--- src/rtl/minmax_sequencer.sv ---
// Session-based signed min/max tracker with a saturating sample counter.
// A single strict less-than comparator is time-shared between the min
// update (CMP_MIN) and the max update (CMP_MAX).

module comparator_lt #(
  parameter int N = 32
) (
  input  logic signed [N-1:0] a,
  input  logic signed [N-1:0] b,
  output logic                out
);

  // Signed strict less-than: equal operands never report true
  assign out = (a < b);

endmodule

module minmax_sequencer #(
  parameter int N  = 32,
  parameter int CW = 8
) (
  input  logic                clk,
  input  logic                rst,
  input  logic                start,
  input  logic                in_valid,
  output logic                in_ready,
  input  logic signed [N-1:0] in_data,
  input  logic                in_last,
  output logic                busy,
  output logic                result_valid,
  input  logic                result_ready,
  output logic signed [N-1:0] min_out,
  output logic signed [N-1:0] max_out,
  output logic [CW-1:0]       count_out
);

  typedef enum logic [2:0] {
    S_IDLE    = 3'd0,
    S_WAIT    = 3'd1,
    S_CMP_MIN = 3'd2,
    S_CMP_MAX = 3'd3,
    S_DONE    = 3'd4
  } state_t;

  localparam logic [CW-1:0] CNT_MAX = '1;
  localparam logic [CW-1:0] CNT_ONE = CW'(1);

  state_t              r_state;
  state_t              w_state_nxt;
  logic signed [N-1:0] r_sample;
  logic signed [N-1:0] r_min;
  logic signed [N-1:0] r_max;
  logic                r_last;
  logic [CW-1:0]       r_count;

  logic                w_accept;
  logic                w_first;
  logic signed [N-1:0] w_cmp_a;
  logic signed [N-1:0] w_cmp_b;
  logic                w_lt;

  assign w_accept = in_valid & in_ready;
  // count is zero only before the first accepted sample of a session
  assign w_first  = (r_count == '0);

  // Route comparator operands: sample<min in CMP_MIN, max<sample in CMP_MAX
  always_comb begin
    w_cmp_a = r_sample;
    w_cmp_b = r_min;
    if (r_state == S_CMP_MAX) begin
      w_cmp_a = r_max;
      w_cmp_b = r_sample;
    end
  end

  comparator_lt #(.N(N)) u_cmp (
    .a   (w_cmp_a),
    .b   (w_cmp_b),
    .out (w_lt)
  );

  // State register
  always_ff @(posedge clk or posedge rst) begin
    if (rst) r_state <= S_IDLE;
    else     r_state <= w_state_nxt;
  end

  // Next-state logic
  always_comb begin
    w_state_nxt = r_state;
    case (r_state)
      S_IDLE:    if (start) w_state_nxt = S_WAIT;
      S_WAIT: begin
        if (w_accept) begin
          if (w_first) w_state_nxt = in_last ? S_DONE : S_WAIT;
          else         w_state_nxt = S_CMP_MIN;
        end
      end
      S_CMP_MIN: w_state_nxt = S_CMP_MAX;
      S_CMP_MAX: w_state_nxt = r_last ? S_DONE : S_WAIT;
      S_DONE:    if (result_ready) w_state_nxt = S_IDLE;
      default:   w_state_nxt = S_IDLE;
    endcase
  end

  // Handshake and status outputs decoded from the state
  always_comb begin
    in_ready     = (r_state == S_WAIT);
    busy         = (r_state != S_IDLE);
    result_valid = (r_state == S_DONE);
  end

  // Sample capture, min/max updates and saturating count
  always_ff @(posedge clk or posedge rst) begin
    if (rst) begin
      r_sample <= '0;
      r_last   <= 1'b0;
      r_min    <= '0;
      r_max    <= '0;
      r_count  <= '0;
    end else begin
      case (r_state)
        S_IDLE: if (start) r_count <= '0;
        S_WAIT: begin
          if (w_accept) begin
            r_sample <= in_data;
            r_last   <= in_last;
            if (w_first) begin
              r_min   <= in_data;
              r_max   <= in_data;
              r_count <= CNT_ONE;
            end
          end
        end
        S_CMP_MIN: if (w_lt) r_min <= r_sample;
        S_CMP_MAX: begin
          if (w_lt) r_max <= r_sample;
          if (r_count != CNT_MAX) r_count <= r_count + CNT_ONE;
        end
        default: ;
      endcase
    end
  end

  assign min_out   = r_min;
  assign max_out   = r_max;
  assign count_out = r_count;

endmodule

--- config.mk ---
export PLATFORM = ihp-sg13g2
export DESIGN_NAME = minmax_sequencer
export DESIGN_NICKNAME = d
export VERILOG_FILES = /design/src/rtl/minmax_sequencer.sv
export SDC_FILE = /design/constraint.sdc
export NUM_CORES = 1
export LEC_CHECK = 0
export BUFFER_PORTS_ARGS = -buffer_cell sg13g2_buf_2
export CAP_MARGIN = 0
export CORE_ASPECT_RATIO = 1.75
export CORE_MARGIN = 25
export CORE_UTILIZATION = 48
export CTS_BUF_LIST = sg13g2_buf_2 sg13g2_buf_4 sg13g2_buf_8
export CTS_CLUSTER_DIAMETER = 120
export DETAILED_ROUTE_END_ITERATION = 8
export PLACE_DENSITY = 0.84
export SETUP_SLACK_MARGIN = 0.2
export SLEW_MARGIN = 20
export SYNTH_ARGS = -nofsm -noshare
export SYNTH_HDL_FRONTEND = slang
export SYNTH_SLANG_ARGS = --single-unit
--- constraint.sdc ---
create_clock -name clk -period 2.1 [get_ports clk]
set_clock_uncertainty 0.05 [all_clocks]
set_input_delay 0.105 -clock clk [delete_from_list [all_inputs] [get_ports clk]]
set_output_delay 0.105 -clock clk [all_outputs]
set_load 0.02 [all_outputs]
==> key figures, run 1 <==
Status
  • Outcome: finished, violations left
  • Violated checks: fanout limit, setup timing

Synth
  • Syn nets: 787
  • Leading area contributor after synthesis: dfrbpq_1
  • Synth Instances: roughly 750
  • Seq/Total Area, Yosys: between 40% and 50%
  • Number of synthesized register bits: roughly 110
  • Synth top area share: roughly 46%
  • YS warnings: 1
  • Avg Inst Size Synth: approximately 15 um2
  • Dominant cells by area after synthesis: dfrbpq_1 (46%), o21ai_1 (5.7%), a221oi_1 (5.6%)
  • Netlist cell types: 31
  • Post-Syn Area: ~0.011 mm2

Critical path
  • Critical path class: reg2reg
  • Slowest-stage cell, CP: and4_1
  • Startpoint Class: register
  • Worst-path fanout max: 7
  • Crit path capture type: register
  • Critical-path cell list: nand3b_1 -> buf_8 -> buf_2 -> buf_2 -> mux2_1 -> xnor2_1 -> nand2b_1 -> nor4_2 -> and4_1 -> a22oi_1 -> buf_2 -> buf_8 -> buf_8 -> a221oi_1
  • CP arrival: between 2 and 2.5 ns
  • RR Startpoint: r_state[2]
  • Cell family with most CP delay: simple AND/OR/NAND/NOR gates
  • CP required: ~2.1 ns
  • CP startpoint: r_state[2]
  • Crit path buffers/inverters: 6
  • Max incr delay on CP: roughly 0.23 ns

GRT
  • Total Routing Usage GR: 8.76%
  • Initial antenna violation count: 0
  • Grt total ovfl: 0
  • Global-route wire length before repair: roughly 43000 um
  • Vias in the first global route: 6139
  • Pin count of the biggest net entering global routing: 17

Clock tree
  • CTS Root Cell: buf_8
  • Clock latency on the worst-skew pair: approximately 0.24 ns
  • CTS Buffer Depth: 2
  • CTS sink cnt: roughly 110
  • TritonCTS clock tree: done
  • H-tree levels: 4
  • Clock Pin Slew Worst Setup and Hold Paths: approximately 0.030 ns
  • TritonCTS Buffers: 17

Timing
  • Hold WS: between 0.02 and 0.03 ns
  • Relative slew slack: about nine tenths
  • Max-fanout violation count: 1
  • RSZ-0062 raised after global routing: true
  • Measured slew at the worst slew-check pin: 0.242 ns
  • Final setup vio count: 50
  • Final Hold Vio Count: 0
  • FMAX: approximately 0.46 GHz
  • Setup ws final: -0.0665 ns
  • Min Tclk post-route: ~2.2 ns
  • Slew Limit Fails: 0
  • Period utilization: 103%
  • Setup tns final: -1.26 ns

Run
  • Max-Cap Viols: 0

Drt
  • Final wirelength: around 28000 um
  • DRC: 0
  • Number of routed nets with antenna violations: 0
  • Wire length per cell: between 20 and 30 um
  • Via count: 6410
  • Drt via density: ~6.6
  • Initial drt markers: between 500 and 600
  • First drt pass iteration count: 4

Final layout
  • ANT cells: 0
  • Area Growth Syn to Fin: 23.4%
  • Post-route cell area: approximately 0.014 mm2
  • Fin nets: between 1000 and 1500
  • Fillers: 1208
  • Layout cell share with drive strength beyond 1: 19.2%
  • Multi-input logic area: 0.00503 mm2
  • Sequential cell area: between 0.005 and 0.006 mm2

Power
  • Power Density: 720 mW/mm2
  • Pint: between 6 and 7 mW
  • Max VDD drop: ~7.1 mV
  • Leak: ~670 nW
  • Combinational power share: around 43%
  • Clock power share: between 10% and 20%
  • Register share of total power: 46.1%
  • Switching pwr: roughly 3.5 mW
  • Sw Ratio: approximately a third

Floorplan
  • DIE WIDTH: 167 um
  • Die height: approximately 250 um
  • Core area: 0.0233 mm2
  • Initial Util: 49.2%
  • Row count: 53
  • Total die area: ~0.042 mm2
  • Tap Count: 0
  • Boundary pin count: 113

Placed design
  • Detailed Place HPWL: between 20000 and 25000 um
  • Post-Place Setup Slack: -0.0299 ns
  • Area after DPL: approximately 0.013 mm2
  • IO Port Bufs: about 110
  • GP Congestion: between 0.5 and 0.6

Worst hold path
  • Worst hold path class: in2reg
  • Hold Path Origin: in_data[20]
==> synthesized netlist by cell type <==
cell	count
a21oi_1	23
a21oi_2	1
or2_1	3
or3_1	5
nand4_1	10
xor2_1	1
dfrbpq_1	108
xnor2_1	4
and4_1	2
nand2_1	36
and3_1	1
a22oi_1	58
buf_1	48
o21ai_1	72
nor4_1	4
a221oi_1	44
buf_8	9
inv_1	86
nand2b_1	31
nor2b_2	1
and2_1	14
buf_4	5
nor2b_1	15
a21o_1	5
buf_2	5
nor4_2	1
nor2_1	56
nand3b_1	4
nor3_1	46
mux2_1	30
nand3_1	21
==> worst register-to-register path: stages (launching register included) <==
cell and delay (ns):
dfrbpq_1 0.18, nand3b_1 0.16, buf_8 0.13, buf_2 0.08
buf_2 0.08, mux2_1 0.14, xnor2_1 0.10, nand2b_1 0.10
nor4_2 0.17, and4_1 0.23, a22oi_1 0.12, buf_2 0.12
buf_8 0.09, buf_8 0.08, a221oi_1 0.17
==> layer usage <==
| layer | vias to the layer above | wire [um] | global-route usage (%) |
|---|---|---|---|
| Metal2 | 2920 | 13900 | 22.5 |
| Metal4 | 4 | 2310 | 0.595 |
| Metal3 | 333 | 12000 | 13.0 |
| Metal1 | 3153 | - | - |
| Metal5 | - | 12 | 0 |
==> final timing paths <==
path / to / slack [ns] / cells after the start
max: max_out[11] / -0.07 / 14
max reg2reg: max_out[11] / -0.07 / 14
max in group asynchronous: max_out[26] / 1.26 / 5
min: max_out[20] / 0.03 / 3
min in group asynchronous: min_out[6] / 0.04 / 2
min reg2reg: count_out[2] / 0.26 / 2
==> flip-flops by register name (all words and copies together), names as in the netlist <==
name / cells
r_sample: 32
count_out: 8
r_last: 1
max_out: 32
r_state: 3
min_out: 32
==> timing repair <==
action | 4_1_cts | 5_1_grt
setup buffers | 13 | 6
hold endpoints to repair | 15 | 18
resized for setup | 42 | 22
endpoints found under the setup margin | 64 | 64
pin swaps | 42 | 32
hold buffers | 15 | 9
==> cell families after synthesis <==
group	Yosys count	share of synthesized area [%]
buf+inv	153	10.0
simple gates	250	19.1
mux	30	4.75
flops	108	46.2
xor+xnor	5	0.634
compound gates	203	19.3
==> layout by cell type (no fill, tap or decap), drive strengths merged, types with 16 or more instances in the layout <==
master and n:
inv 90, nand2b 31, dlygate4sd3 24, a221oi 44
a22oi 58, nand3 21, nand2 36, mux2 30
a21oi 24, o21ai 72, nor3 46, dfrbpq 108
nor2b 16, buf 256, nor2 56
==> metrics by stage <==
stage / cells / total power, mW / utilization (%)
2_1_floorplan: 749 / 7.35 / -
3_5_place_dp: 902 / 8.71 / 54.7
4_1_cts: 951 / 10.1 / 59.1
3_3_place_gp: 902 / 8.65 / 54.7
6_report: 966 / 10.2 / 60.8
5_1_grt: 966 / 10.8 / 60.8
==> layout make-up <==
class / count / area share [%]
multi-input cells: 488 / 35.5
flip-flops and latches: 108 / 37.4
inverters: 86 / 3.32
repair buffers: 263 / 20.7
clock buffers: 17 / 2.84
clock inverters: 4 / 0.154
==> power by group through the flow <==
stage / combinational (mW) / sequential, mW / clock [mW]
global placement: 3.95 / 4.70 / 0
floorplan: 2.61 / 4.74 / 0
global route: 4.80 / 4.79 / 1.19
CTS: 4.27 / 4.69 / 1.11
detailed placement: 4.00 / 4.71 / 0
finish: 4.39 / 4.70 / 1.09
Note: power is estimated with default switching activity, not from simulation.
==> inputs of run 2 (changes only) <==
--- a/config.mk
+++ b/config.mk
@@ -18,4 +18,5 @@
 export SLEW_MARGIN = 20
 export SYNTH_ARGS = -nofsm -noshare
 export SYNTH_HDL_FRONTEND = slang
+export SYNTH_HIERARCHICAL = 1
 export SYNTH_SLANG_ARGS = --single-unit
==> run 2 against run 1 <==
Effect of this change:
- the flow still finishes with violations (fanout limit, setup timing)
- via count decreased by 21%
- clock power about the same
- non-clock buffer count decreased by 22
- register-to-register slack got worse by 0.15 ns
- sequential share of layout area decreased by 0.52 points
- critical path depth increased by 3
- sequential cell count unchanged
- count of clock-buffer cells in the layout unchanged
- largest cell class is now multi-input combinational cells
- largest power group is now combinational logic
==> key figures, run 2 <==
Status
  • Outcome: finished, violations left
  • Violated checks: fanout limit, setup timing

Timing
  • Max-fanout violation count: 1 (unchanged)
  • RSZ-0062 raised after global routing: true
  • Slew Limit Fails: 0 (unchanged)
  • Measured slew at the worst slew-check pin: 0.287 ns (+0.0453 ns)
  • FMAX: 0.432 GHz (-6.4%)
  • Period utilization: 110% (+7.0 points)
  • Relative slew slack: 88.5% (-1.8 points)
  • Setup ws final: -0.214 ns (-0.147 ns)
  • Final Hold Vio Count: 0 (unchanged)
  • Hold WS: 0.0324 ns (+0.00333 ns)
  • Min Tclk post-route: 2.31 ns (+0.147 ns)
  • Final setup vio count: 64 (+28%)

Synth
  • Count leader, synth: mux2_1
  • Leading area contributor after synthesis: dfrbpq_1
  • Post-synth top flop: dfrbpq_1
  • Netlist cell types: 37 (+19%)
  • Synth top area share: 44.6% (-1.6 points)
  • Number of synthesized register bits: 108 (unchanged)
  • Post-Syn Area: 0.0119 mm2 (+3.5%)
  • Avg Inst Size Synth: 20.8 um2 (+36%)
  • YS warnings: 4 (+3)
  • Dominant cells by area after synthesis: dfrbpq_1 (45%), mux2_1 (35%), nand2b_1 (2.4%)
  • Syn nets: 607 (-23%)
  • Seq/Total Area, Yosys: 44.6% (-1.6 points)
  • Synth cell count leaders: mux2_1 (227), dfrbpq_1 (108), nand2b_1 (32), inv_1 (21), nor2b_1 (20)
  • Synth Instances: 569 (-24%)

Power
  • Power Density: 772 mW/mm2 (+7.2%)
  • Max VDD drop: 8.79 mV (+24%)
  • Total power: 11.1 mW (+8.7%)
  • Leak: 719 nW (+7.2%)

Final layout
  • Most frequent cells in the layout: mux2_1 (227), buf_2 (129), dfrbpq_1 (107)
  • Commonest non-fill, non-tap cell in the layout: mux2_1
  • Area Growth Syn to Fin: 21.0%
  • Final Util: 59.5% (-1.3 points)
  • Fin nets: 834 (-17%)
  • Layout cell share with drive strength beyond 1: 24.2% (+5.0 points)
  • ANT cells: 0 (unchanged)
  • Post-route cell area: 0.0143 mm2 (+1.4%)
  • Fillers: 1231 (+1.9%)

Critical path
  • R2r setup slk: -0.21 ns (-0.15 ns)
  • RR Startpoint: r_state[0]
  • CP required: 2.16 ns (+0.03 ns)
  • R2r worst-path depth: 17 (+3)
  • Critical-path cell list: nor2b_2 -> nand2_2 -> buf_8 -> buf_8 -> mux2_1 -> nand2b_1 -> a221oi_1 -> o21ai_1 -> a221oi_1 -> nor2b_1 -> nor4_2 -> buf_1 -> a22oi_1 -> buf_2 -> buf_8 -> buf_16 -> mux2_1
  • Worst-path fanout max: 7 (unchanged)
  • Max incr delay on CP: 0.19 ns (-0.04 ns)
  • Most common cell on crit path: buf_8
  • Slowest-stage cell, CP: dfrbpq_2
  • CP arrival: 2.37 ns (+0.17 ns)
  • Critical R2R Capture: max_out[15]
  • Crit path capture type: register
  • Critical path class: reg2reg
  • Startpoint Class: register

Floorplan
  • DIE WIDTH: 169 um (+1.2%)
  • Core area: 0.0241 mm2 (+3.6%)
  • Tap Count: 0 (unchanged)
  • Die height: 258 um (+1.4%)
  • Row count: 54 (+1.9%)
  • Boundary pin count: 113 (unchanged)
  • Total die area: 0.0435 mm2 (+2.6%)
  • Initial Util: 49.2% (about the same)

Worst hold path
  • Hold Path Origin: in_data[5]
  • Worst hold path class: in2reg
  • Hold EP: r_sample[5]
  • WHS Path Cells: 2 (-1)

GRT
  • Global-route wire length before repair: 38300 um (-10%)
  • Total Routing Usage GR: 7.81% (-0.95 points)
  • Pin count of the biggest net entering global routing: 17 (unchanged)
  • Vias in the first global route: 5219 (-15%)
  • Grt total ovfl: 0 (unchanged)
  • Initial antenna violation count: 0 (unchanged)

Run
  • Max-Cap Viols: 0 (unchanged)

Clock tree
  • CTS sink cnt: 108 (unchanged)
  • TritonCTS clock tree: done
  • TritonCTS Buffers: 17 (unchanged)
  • Clock Pin Slew Worst Setup and Hold Paths: 0.03 ns (about the same)
  • CTS Buffer Depth: 2 (unchanged)
  • CTS Root Cell: buf_8
  • H-tree levels: 4 (unchanged)
  • Clock latency on the worst-skew pair: 0.23 ns (about the same)

Drt
  • Final wirelength: 25300 um (-10%)
  • Number of routed nets with antenna violations: 0 (unchanged)
  • Initial drt markers: 402 (-26%)
  • DRC: 0 (unchanged)
  • Drt via density: 6.38 (-3.9%)
  • First drt pass iteration count: 4 (unchanged)
  • Via count: 5091 (-21%)
  • Wire length per cell: 31.7 um (+8.4%)

Placed design
  • IO Port Bufs: 112 (unchanged)
  • Detailed Place HPWL: 20400 um (-7.7%)
  • GP Congestion: 0.550 (-5.2%)
  • Area after DPL: 0.0136 mm2 (+6.8%)
run 2: cell count changes after synthesis, moves of 9 or more:
| cell | before | now |
|---|---|---|
| mux2_1 | 30 | 227 |
| inv_1 | 86 | 21 |
| o21ai_1 | 72 | 17 |
| a22oi_1 | 58 | 6 |
| nor2_1 | 56 | 9 |
| buf_1 | 48 | 3 |
| nor3_1 | 46 | 2 |
| a221oi_1 | 44 | 9 |
| nand2_1 | 36 | 11 |
| nand3_1 | 21 | 5 |
| buf_2 | 5 | 17 |
| and2_1 | 14 | 4 |
| a21oi_1 | 23 | 14 |
run 2: repair_timing:
| action | 4_1_cts | 5_1_grt |
|---|---|---|
| pin swaps | 6 | 1 |
| setup buffers | 11 | 2 |
| endpoints found under the setup margin | 64 | 64 |
| resized for setup | 12 | 10 |
| hold buffers | 0 | 0 |
run 2: report_power, final:
group | total [mW] | internal [mW] | switching [mW]
Sequential | 4.81 | 4.17 | 0.641
Clock | 1.07 | 0.596 | 0.476
Combinational | 5.19 | 2.90 | 2.29
Total | 11.1 | 7.66 | 3.41
run 2: how the worst max path moves through the flow:
| stage | start | endpoint | cells after the start |
|---|---|---|---|
| final | r_state[0] | max_out[15] | 17 |
| after global routing | r_state[0] | min_out[18] | 16 |
| after CTS | r_state[0] | max_out[27] | 17 |
| after detailed placement | r_state[0] | max_out[14] | 16 |
| after global placement | r_state[0] | min_out[29] | 16 |
| after floorplan | r_state[0] | min_out[10] | 18 |
run 2: stage by stage:
stage                     setup slack (ns)  setup TNS [ns]  cells
final                               -0.214          -11.01    798
after global routing                -0.376          -21.70    798
after CTS                           -0.193          -10.16    796
after detailed placement            -0.256          -12.86    764
after global placement              -0.112           -5.28    764
after floorplan                    -0.0247          -0.741    569
run 2: cell type report:
type / count / area [um2] / share of cell area [%]
sequential: 108 / 5290 / 36.9
clock inverter: 4 / 21.8 / 0.152
clock buffer: 17 / 401 / 2.80
timing repair buffer: 241 / 2450 / 17.1
inverter: 21 / 116 / 0.810
multi-input combinational: 407 / 6050 / 42.2
run 2: cells by family after synthesis:
logic type / Yosys count / synth area share, %
multiplexers: 227 / 34.8
XOR/XNOR: 12 / 1.47
AO/OA/AOI/OAI: 54 / 4.90
flip-flops: 108 / 44.6
AND/OR/NAND/NOR: 114 / 9.58
buffers and inverters: 54 / 4.65
run 2: metal layers:
metal | track usage, % | part of all wire (%) | routed length (um)
Metal3 | 11.0 | 40 | 10100
Metal2 | 21.4 | 57 | 14300
Metal5 | 0 | 0 | 0
Metal4 | 0.145 | 3.3 | 841
run 2: worst max-delay path, delay by kind of cell (launching register included):
family                 cells  cell delay (ns)
DFF                        1             0.19
muxes                      2             0.28
AOI/OAI and AO/OA          4             0.51
buffers and inverters      6             0.57
and+or+nand+nor            5             0.59
